==> config.mk <==
export PLATFORM = asap7
export DESIGN_NAME = instr_fetch3
export DESIGN_NICKNAME = d
export VERILOG_FILES = /design/src/rtl/instr_fetch3.sv
export SDC_FILE = /design/constraint.sdc
export NUM_CORES = 1
export LEC_CHECK = 0
export BUFFER_PORTS_ARGS = -buffer_cell BUFx3_ASAP7_75t_R
export CORE_MARGIN = 2
export CORE_UTILIZATION = 25
export CORNER = TC
export CTS_CLUSTER_SIZE = 25
export DETAILED_ROUTE_END_ITERATION = 6
export MAX_ROUTING_LAYER = M5
export SYNTH_ARGS = -nofsm -noshare
export SYNTH_HDL_FRONTEND = slang
export SYNTH_SLANG_ARGS = --single-unit
==> constraint.sdc <==
# times in ps, capacitances in fF
create_clock -name i_clk -period 265 [get_ports i_clk]
set_clock_uncertainty 10 [all_clocks]
set_input_delay 26.5 -clock i_clk [delete_from_list [all_inputs] [get_ports i_clk]]
set_output_delay 26.5 -clock i_clk [all_outputs]
set_load 3 [all_outputs]
==> src/rtl/instr_fetch3.sv <==
// Fetch stage 3: selects the instruction word, tags it and buffers it in a small queue for decode.
// Optional performance counters are enabled by defining FETCH3_PERF_CNT_EN.
module instr_fetch3 #(
   parameter int DEPTH   = 4,
   parameter int PADDR_W = 34
) (
   input  logic               i_clk,
   input  logic               i_rst_n,
   input  logic               i_flush,
   input  logic               i_valid,
   input  logic [31:0]        i_pc,
   input  logic [PADDR_W-1:0] i_paddr,
   input  logic               i_page_fault,
   input  logic               i_icache_miss,
   input  logic [31:0]        i_icache_miss_data,
   input  logic [31:0]        i_icache_data,
   output logic               o_stall,
   output logic               o_valid,
   output logic [31:0]        o_instr,
   output logic [31:0]        o_pc,
   output logic [PADDR_W-1:0] o_paddr,
   output logic               o_page_fault,
   input  logic               i_ready,
   input  logic [31:0]        i_log_fd
`ifdef FETCH3_PERF_CNT_EN
   ,
   output logic [31:0]        o_perf_fetched,
   output logic [31:0]        o_perf_full_cycles
`endif
);

   localparam int PTR_W = $clog2(DEPTH);
   localparam int CNT_W = PTR_W + 1;

   logic [PTR_W-1:0]   rd_ptr;
   logic [PTR_W-1:0]   wr_ptr;
   logic [CNT_W-1:0]   count;

   logic [31:0]        mem_instr [DEPTH];
   logic [31:0]        mem_pc    [DEPTH];
   logic [PADDR_W-1:0] mem_paddr [DEPTH];
   logic               mem_pf    [DEPTH];

   logic [31:0]        word;
   logic               push;
   logic               pop;

   // A faulting fetch carries no usable data, so it always enqueues a zero word.
   always_comb begin
      word = i_icache_data;
      if (i_page_fault) begin
         word = 32'h0;
      end else if (i_icache_miss) begin
         word = i_icache_miss_data;
      end
   end

   assign o_stall = (count == CNT_W'(DEPTH));
   assign o_valid = (count != '0);
   assign push    = i_valid & ~o_stall & ~i_flush;
   assign pop     = o_valid & i_ready & ~i_flush;

   always_ff @(posedge i_clk or negedge i_rst_n) begin
      if (!i_rst_n) begin
         rd_ptr <= '0;
         wr_ptr <= '0;
         count  <= '0;
      end else if (i_flush) begin
         rd_ptr <= '0;
         wr_ptr <= '0;
         count  <= '0;
      end else begin
         if (push) begin
            wr_ptr <= wr_ptr + PTR_W'(1);
         end
         if (pop) begin
            rd_ptr <= rd_ptr + PTR_W'(1);
         end
         if (push && !pop) begin
            count <= count + CNT_W'(1);
         end else if (pop && !push) begin
            count <= count - CNT_W'(1);
         end
      end
   end

   // Storage needs no reset: the head outputs are gated by count.
   always_ff @(posedge i_clk) begin
      if (push) begin
         mem_instr[wr_ptr] <= word;
         mem_pc[wr_ptr]    <= i_pc;
         mem_paddr[wr_ptr] <= i_paddr;
         mem_pf[wr_ptr]    <= i_page_fault;
      end
   end

   always_comb begin
      o_instr      = '0;
      o_pc         = '0;
      o_paddr      = '0;
      o_page_fault = 1'b0;
      if (o_valid) begin
         o_instr      = mem_instr[rd_ptr];
         o_pc         = mem_pc[rd_ptr];
         o_paddr      = mem_paddr[rd_ptr];
         o_page_fault = mem_pf[rd_ptr];
      end
   end

`ifdef FETCH3_PERF_CNT_EN
   // Counters survive flushes so they reflect whole-run activity.
   always_ff @(posedge i_clk or negedge i_rst_n) begin
      if (!i_rst_n) begin
         o_perf_fetched     <= '0;
         o_perf_full_cycles <= '0;
      end else begin
         if (push) begin
            o_perf_fetched <= o_perf_fetched + 32'd1;
         end
         if (o_stall) begin
            o_perf_full_cycles <= o_perf_full_cycles + 32'd1;
         end
      end
   end
`endif

`ifndef SYNTHESIS
   always @(posedge i_clk) begin
      if (i_rst_n && (i_log_fd != 32'd0)) begin
         if (push) begin
            $display("[IF3] Push PC @ %h, Instr: %h, PF: %d", i_pc, word, i_page_fault);
         end
         if (pop) begin
            $display("[IF3] Pop PC @ %h", o_pc);
         end
      end
   end
`endif

endmodule

==> results of run 1 <==
[per-layer routing]
metal,part of all wire [%],up-vias,global-route usage [%]
M7,0,-,-
M5,2.6,0,1.41
M4,8.1,177,1.58
M2,40,13500,16.2
M6,0,0,-
M3,49,1323,14.6
M1,-,9362,-
[through the flow]
step	area, µm²	utilization (%)	std cells	hold WS [ps]
3_3_place_gp	318	28.2	2799	12.8
6_report	398	35.3	3469	9.92
5_1_grt	398	35.3	3469	2.42
3_5_place_dp	318	28.2	2799	13.0
2_1_floorplan	286	-	2313	-4.66
4_1_cts	378	33.5	3390	0.00758
[synthesized netlist by cell type (all sizes together), types with 3 or more instances]
cell type    n
AND2       107
AND3        69
AO21       298
AOI21      133
BUF        205
DFFASRHQN    7
DFFHQN     396
INV        274
NAND2      269
OA21       201
OA211      200
OAI21       65
OR3         72
XNOR2        3
[layout make-up]
class / count / area [µm²] / share of cell area, %
multi-input combinational: 1424 / 142 / 35.7
sequential: 403 / 118 / 29.6
timing repair buffer: 1007 / 106 / 26.7
inverter: 274 / 12.2 / 3.06
tap: 311 / 9.07 / 2.28
clock buffer: 31 / 8.69 / 2.18
clock inverter: 11 / 1.25 / 0.315
tie: 7 / 0.306 / 0.0768
timing repair inverter: 1 / 0.117 / 0.0293
[power breakdown]
| part | internal [W] | switching, W | total, W |
|---|---|---|---|
| clock network | 0.000715 | 0.000691 | 0.00141 |
| logic | 0.00128 | 0.000985 | 0.00226 |
| registers | 0.00279 | 0.000330 | 0.00312 |
| total | 0.00478 | 0.00201 | 0.00679 |
[sequential cells by signal (all words and copies together) (netlist names)]
name	flops
rd_ptr	2
mem_pc	128
count	3
mem_instr	128
mem_pf	4
mem_paddr	136
wr_ptr	2
[how the worst max path moves through the flow]
stage	from	to	slack, ps	depth (start not counted)
2_1_floorplan	rd_ptr[0]$_DFFE_PN0P_	o_pc[10]	-1	6
3_3_place_gp	rd_ptr[0]$_DFFE_PN0P_	o_paddr[31]	-37	6
3_5_place_dp	rd_ptr[0]$_DFFE_PN0P_	o_paddr[31]	-33	6
4_1_cts	rd_ptr[0]$_DFFE_PN0P_	o_paddr[31]	-125	7
5_1_grt	rd_ptr[1]$_DFFE_PN0P_	o_instr[8]	-140	7
6_report	rd_ptr[1]$_DFFE_PN0P_	o_instr[10]	-125	7
[placed cells by master (no fill, tap or decap), types with 14 or more instances in the layout]
cell,count
OR3x1,71
AND2x2,82
INVx1,271
BUFx3,216
OA211x2,200
AOI21x1,133
BUFx2,520
AND3x1,69
OAI21x1,65
OA21x2,201
BUFx6f,168
DFFHQNx1,396
BUFx16f,25
BUFx12f,79
AND2x4,25
NAND2x1,252
NAND2x2,17
BUFx4f,14
AO21x1,297
[tightest hold or removal path: stages]
cell and delay (ps):
BUFx2 15, BUFx3 16, BUFx2 17, NAND2x1 8
AO21x1 17, BUFx2 25, OAI21x1 10
[kinds of logic after synthesis]
group / Yosys count / synth area share, %
AO/OA/AOI/OAI: 899 / 32.7
AND/OR/NAND/NOR: 522 / 16.1
buffers and inverters: 479 / 9.67
flip-flops: 403 / 41.4
XOR/XNOR: 3 / 0.174
other: 1 / 0.0153
[repair_timing]
action / 4_1_cts / 5_1_grt
endpoints found under the setup margin: 298 / 498
endpoints found under the hold margin: 410 / 0
gates cloned: 25 / 42
pin swaps: 28 / 105
hold buffers: 516 / 0
gates resized for setup: 183 / 227
setup buffers: 9 / 40
==> reports/results.ini, run 1 <==
[setup_path]
cp_slowest_cell = DFFASRHQNx1
crit_buf_inv = 5
cp_common_cell = BUFx12f
worstRegToRegCells = 8
cp_max_fo = 32
crit_path_end_kind = primary output
critPathLaunchType = flip-flop
r2r_slack_ps = -39
max_stage_delay_ps = 63
r2r-end = mem_paddr[1][19]$_DFFE_PP_
path_cells = BUFx6f > BUFx12f > INVx13 > BUFx12f > OA211x2 > OA21x2 > BUFx3
critPathKind = flip-flop to primary output
cp_top_family = buffers and inverters
crit_required_ps = 229
timing.rr.start = count[0]$_DFFE_PN0P_
cp_data_arrival_time_ps = 353

[logic_synthesis]
synthCells = 2307
async_flop_share_pct = 1.74
ys_warn_count = 1
avgSynthCellArea_um2 = 0.124
synth_top_cell_by_area = DFFHQNx1
synth_cell_types = 26
ys_seq_area_share_pct = 41.4
synthTopCellsByArea = DFFHQNx1 (40%), AO21x1 (9.1%), NAND2x1 (8.2%)
synth-seq-cells = 403
netlist.area_leader.share_pct = 40.4
syn-cell-area_um2 = 286
synth_top_flop_cell = DFFHQNx1

[sta]
final.setup.worst_slack_ps = -125
rsz0062_at_grt = true
finalSetupTns_ps = -17787
max_freq_mhz = 2570
min_period_over_period_pct = 147
setup_violations = 460
hold_viol_final = 0
relSlewSlack_pct = 63.6
worst_pin_slew_ps = 117
fin_crit_ps = 390
finalMaxSlewViolations = 0

[placement]
io_buffers = 237
gp_congestion = 0.591
hpwlAfterDp_um = 5550
dp_slack_ps = -32.8

[pwr]
ir_worst_vdd_mv = 5.56
power.total_w = 0.00679
leakagePower_nw = 427
p_per_area_mw_per_mm2 = 17000

[die]
rows = 124
io_pins = 270
die_width_um = 37.8
design.core.area_mm2 = 0.00113
die_h_um = 37.8
start_util_pct = 25.3
die-area_mm2 = 0.00143

[global_route]
track_usage_pct = 9.11
grt_pass1_vias = 21700
grt_first_pass_wirelength_um = 12700
grt_overflow = 0
grt_max_degree = 57

[route]
drtIter0Drc = 466
viasPerCell = 7.03
num_vias = 24400
dr_wl_m4_um = 758
routed_wl_um = 9300
m2_length_um = 3740
ant_nets = 0
wire_per_inst_um = 2.68
drcViolationCount = 0
dr_wl_m3_um = 4560
firstDrtPassIters = 6

[clock_network]
clock_sinks = 403
cts_max_level = 1
cts_root_buf = BUFx8
clockBufferDepth = 3
numCtsBuffers = 25
clk_latency_ps = 100
clk_transition_reported_paths_ps = 18
cts_tree = built

[status]
violations = setup timing
status = finished with violations

[finish]
n_antenna_cell = 0
final_nets = 3312
fillers = 5125
drive_gt1_share_pct = 50.2
area_growth_pct = 39.5

[worst_hold_path]
min_path_type = input port to flip-flop
worstHoldStart = i_icache_miss_data[2]
holdPathStages = 7
hold_end = mem_instr[0][2]$_DFFE_PP_

[job]
maxCapViolations = 0

No activity file was read; power rests on OpenSTA's default activity.
==> inputs of run 2 (changes only) <==
==> constraint.sdc (replaced) <==
# times in ps, capacitances in fF
create_clock -name i_clk -period 310 [get_ports i_clk]
set_clock_uncertainty 10 [all_clocks]
set_input_delay 31 -clock i_clk [delete_from_list [all_inputs] [get_ports i_clk]]
set_output_delay 31 -clock i_clk [all_outputs]
set_load 3 [all_outputs]
==> reports/results.ini, run 2 (synthesis gave the netlist of run 1 again) <==
[sta]
worst_pin_slew_ps = 151
hold_viol_final = 0
finalMaxSlewViolations = 0
min_period_over_period_pct = 125
final.setup.worst_slack_ps = -76.8
holdWs_ps = 9.58
relSlewSlack_pct = 52.9
finalSetupTns_ps = -7015
setup_violations = 100
max_freq_mhz = 2590
fin_crit_ps = 387
rsz0062_at_grt = true

[finish]
fillers = 5163
mostFrequentLayoutCells = BUFx2 (519), DFFHQNx1 (396), AO21x1 (297)
stdcell_count = 3376
drive_gt1_share_pct = 48.3
top_register = mem_paddr
final_common_cell = BUFx2
final_nets = 3216
largest_registers = mem_paddr (136), mem_instr (128), mem_pc (128)
area_growth_pct = 33.2
largest_reg_flops = 136
n_antenna_cell = 0

[route]
drcViolationCount = 0
drtIter0Drc = 370
viasPerCell = 7.04
wire_per_inst_um = 2.64
ant_nets = 0
num_vias = 23800
firstDrtPassIters = 4
routed_wl_um = 8930

[status]
status = finished with violations
violations = setup timing

[global_route]
grt_pass1_vias = 21700
grt_overflow = 0
grt_max_degree = 52
grt_first_pass_wirelength_um = 12700
track_usage_pct = 9.18

[setup_path]
cp_data_arrival_time_ps = 346
path_cells = BUFx6f > BUFx16f > BUFx3 > BUFx12f > NAND2x1 > OA211x2 > OA21x2 > BUFx3
timing.rr.start = count[1]$_DFFE_PN0P_
cp_slowest_cell = DFFASRHQNx1
worstRegToRegCells = 8
crit_path_end_kind = primary output
crit_required_ps = 269
cp_common_cell = BUFx3
crit_buf_inv = 5
critPathKind = flip-flop to primary output
cp_top_family = buffers and inverters
cp_max_fo = 9
max_stage_delay_ps = 59
r2r_slack_ps = 9
r2r-end = mem_instr[0][25]$_DFFE_PP_
critPathLaunchType = flip-flop

[job]
maxCapViolations = 0

[pwr]
switchingPower_w = 0.00167
clkPwrFrac_pct = 21.6
leakagePower_nw = 386
ir_worst_vdd_mv = 5.02
p_sw_share_pct = 28.6
comb_power_share_pct = 32.8
power.internal_w = 0.00416
power_frac_seq_pct = 45.6
p_per_area_mw_per_mm2 = 15300
power.total_w = 0.00583

[die]
design.core.area_mm2 = 0.00113
die_width_um = 37.8
io_pins = 270
die_h_um = 37.8
rows = 124
start_util_pct = 25.3
die-area_mm2 = 0.00143

[clock_network]
clockBufferDepth = 3
numCtsBuffers = 24
cts_tree = built
clock_sinks = 403
cts_root_buf = BUFx8
clk_transition_reported_paths_ps = 17
cts_max_level = 1
clk_latency_ps = 103

[placement]
hpwlAfterDp_um = 5250
gp_congestion = 0.571
dp_slack_ps = 9.90
dpl.cell_count = 2770
io_buffers = 237

[worst_hold_path]
worstHoldStart = i_pc[30]
holdPathStages = 6
min_path_type = input port to flip-flop
hold_end = mem_pc[1][30]$_DFFE_PP_

==> run 2: repair_timing <==
| action | CTS | global route |
|---|---|---|
| gates cloned | 18 | 9 |
| setup buffers | 11 | 14 |
| endpoints found under the setup margin | 101 | 125 |
| pin swaps | 13 | 18 |
| resized for setup | 189 | 42 |
| hold buffers | 513 | 0 |
| hold endpoints to repair | 408 | 0 |
==> run 2: cell type report <==
class                      instances  area (µm²)  area share (%)
clock buffer                      41        10.2            2.67
clock inverter                     3       0.248          0.0652
inverter                         274        12.1            3.18
multi-input combinational       1424         140            36.9
sequential                       403         118            31.1
tap                              311        9.07            2.38
tie                                7       0.306          0.0805
timing repair buffer             913        90.1            23.7
==> run 2: how the worst max path moves through the flow <==
stage	slack, ps	endpoint	cells past startpoint	start
2_1_floorplan	39	o_pc[10]	6	rd_ptr[0]$_DFFE_PN0P_
3_3_place_gp	12	o_pc[4]	5	rd_ptr[1]$_DFFE_PN0P_
3_5_place_dp	10	o_pc[4]	5	rd_ptr[1]$_DFFE_PN0P_
4_1_cts	-84	o_pc[4]	7	rd_ptr[0]$_DFFE_PN0P_
5_1_grt	-91	o_instr[6]	8	rd_ptr[0]$_DFFE_PN0P_
6_report	-77	o_instr[6]	8	rd_ptr[0]$_DFFE_PN0P_
==> run 2: power by group through the flow <==
stage	logic (W)	clock network (W)	registers, W
CTS	0.00189	0.00127	0.00266
floorplan	0.00133	0	0.00269
global route	0.00202	0.00131	0.00268
global placement	0.00160	0	0.00271
detailed placement	0.00160	0	0.00271
finish	0.00191	0.00126	0.00266
==> run 2: metrics by stage <==
step | area, µm² | utilization (%)
CTS | 376 | 33.3
floorplan | 286 | -
finish | 380 | 33.7
global route | 380 | 33.7
detailed placement | 315 | 27.9
global placement | 315 | 27.9
==> run 2: per-layer routing <==
layer  vias up  global-route usage, %  share of wire, %  routed length, µm
M6           0                      -                 0                  0
M3        1240                   14.4                48               4260
M1        9174                      -                 -                  -
M5           0                   1.25               2.5                223
M2       13200                   16.7                41               3670
M4         178                   1.73               8.6                768
M7           -                      -                 0                  0
==> run 2: worst min-delay path, stage by stage <==
cell	delay, ps
BUFx2	15
BUFx2	17
BUFx3	16
BUFx2	20
AND3x1	16
AO21x1	18
==> inputs of run 3 (changes only) <==
==> constraint.sdc (replaced) <==
# times in ps, capacitances in fF
create_clock -name i_clk -period 350 [get_ports i_clk]
set_clock_uncertainty 10 [all_clocks]
set_input_delay 35 -clock i_clk [delete_from_list [all_inputs] [get_ports i_clk]]
set_output_delay 35 -clock i_clk [all_outputs]
set_load 3 [all_outputs]
==> reports/results.ini, run 3 (synthesis gave the netlist of run 1 again) <==
[status]
violations = setup timing
status = finished with violations

[finish]
drive_gt1_share_pct = 47.1
n_antenna_cell = 0
regArea_um2 = 118
final_common_cell = BUFx2
largest_reg_flops = 136
area_growth_pct = 28.6
largest_registers = mem_paddr (136), mem_instr (128), mem_pc (128)
top_register = mem_paddr
mostFrequentLayoutCells = BUFx2 (490), DFFHQNx1 (396), AO21x1 (297)
final_nets = 3153
fillers = 5159
fin_area_um2 = 367
multi_input_area_um2 = 140

[clock_network]
cts_tree = built
cts_root_buf = BUFx8
clk_transition_reported_paths_ps = 19
clock_sinks = 403
clk_latency_ps = 102
clockBufferDepth = 3
cts_max_level = 1
numCtsBuffers = 24

[setup_path]
cp_max_fo = 39
crit_path_end_kind = primary output
critPathLaunchType = flip-flop
crit_required_ps = 305
critPathKind = flip-flop to primary output
worstRegToRegCells = 7
cp_data_arrival_time_ps = 353

[global_route]
grt_max_degree = 100
grt_overflow = 0
track_usage_pct = 8.70
grt_pass1_vias = 21200
grt_first_pass_wirelength_um = 12200

[route]
firstDrtPassIters = 4
ant_nets = 0
drtIter0Drc = 393
num_vias = 23100
routed_wl_um = 8390
wire_per_inst_um = 2.53
viasPerCell = 6.99
drcViolationCount = 0

[placement]
hpwlAfterDp_um = 5150
placed_cell_area_um2 = 312
io_buffers = 237
gp_congestion = 0.575

[sta]
max_freq_mhz = 2510
worst_pin_slew_ps = 199
hold_viol_final = 0
fin_crit_ps = 398
finalMaxSlewViolations = 0
min_period_over_period_pct = 114
relSlewSlack_pct = 37.9
final.setup.worst_slack_ps = -47.9
rsz0062_at_grt = true
finalSetupTns_ps = -3549
setup_violations = 99

[pwr]
p_per_area_mw_per_mm2 = 13800
ir_worst_vdd_mv = 4.07
leakagePower_nw = 357

[die]
design.core.area_mm2 = 0.00113
start_util_pct = 25.3
die_width_um = 37.8
die-area_mm2 = 0.00143
io_pins = 270
die_h_um = 37.8
rows = 124

[worst_hold_path]
holdPathStages = 3
min_path_type = input port to flip-flop

[job]
maxCapViolations = 0

run 3: cell count changes in the layout (fill, tap and decap cells not counted), moves of 3 or more:
cell     previous run  this run
BUFx10              8        14
BUFx12f            37        25
BUFx16f            28        23
BUFx2             519       490
BUFx3             197       251
BUFx4f             15         9
BUFx6f            141        68
INVx3               2         5
run 3: final cells by class:
class | instances | share of cell area, %
clock buffer | 35 | 2.51
clock inverter | 7 | 0.167
inverter | 274 | 3.28
multi-input combinational | 1424 | 38.2
sequential | 403 | 32.2
tap | 311 | 2.47
tie | 7 | 0.0834
timing repair buffer | 850 | 21.1
run 3: worst max-delay path, cell delays in order (launching register included):
cell and delay (ps):
DFFASRHQNx1 69, BUFx6f 29, BUFx10 36, NAND2x1 25, OA211x2 29, OA21x2 24, BUFx3 21
run 3: timing repair:
| action | CTS | global route |
|---|---|---|
| pin swaps | 13 | 17 |
| resized for setup | 50 | 91 |
| cloned | 1 | 11 |
| hold endpoints to repair | 408 | 0 |
| hold buffers | 487 | 0 |
| setup endpoints to repair | 100 | 113 |
| setup buffers | 4 | 9 |
run 3: metrics by stage:
stage | power, W | setup slack, ps | utilization [%] | hold WS [ps] | cells
floorplan | 0.00356 | 75.4 | - | 3.84 | 2313
global placement | 0.00380 | 28.7 | 27.7 | 22.0 | 2757
detailed placement | 0.00381 | 28.4 | 27.7 | 22.3 | 2757
CTS | 0.00502 | -48.6 | 31.9 | 0.0989 | 3291
global route | 0.00522 | -62.3 | 32.6 | 5.07 | 3311
finish | 0.00505 | -47.9 | 32.6 | 12.0 | 3311
run 3: path summary, 6_finish.rpt:
| kind | endpoint | slack [ps] | start |
|---|---|---|---|
| max | o_instr[6] | -48 | rd_ptr[0]$_DFFE_PN0P_ |
| min reg2reg | mem_instr[1][0]$_DFFE_PP_ | 53 | mem_instr[1][0]$_DFFE_PP_ |
| max reg2reg | mem_pc[0][6]$_DFFE_PP_ | 13 | count[1]$_DFFE_PN0P_ |
| min in group asynchronous | wr_ptr[0]$_DFFE_PN0P_ | 14 | i_rst_n |
| min | mem_pf[0]$_DFFE_PP_ | 12 | i_page_fault |
| max in group asynchronous | rd_ptr[1]$_DFFE_PN0P_ | 292 | i_rst_n |
run 3: where the power goes:
group	switching (W)	total (W)	leakage, nW	internal (W)
Combinational	0.000711	0.00163	251	0.000918
Sequential	0.000241	0.00235	91.5	0.00211
Clock	0.000512	0.00107	14.9	0.000558
Total	0.00146	0.00505	357	0.00359
run 3: metal layers:
metal / vias to the layer above / part of all wire [%] / global-route usage, % / wire, µm
M1: 9047 / - / - / -
M2: 12800 / 41 / 15.6 / 3460
M3: 1147 / 47 / 13.7 / 3970
M4: 170 / 8.7 / 1.81 / 726
M5: 0 / 2.7 / 1.28 / 226
M6: 0 / 0 / - / 0
M7: - / 0 / - / 0
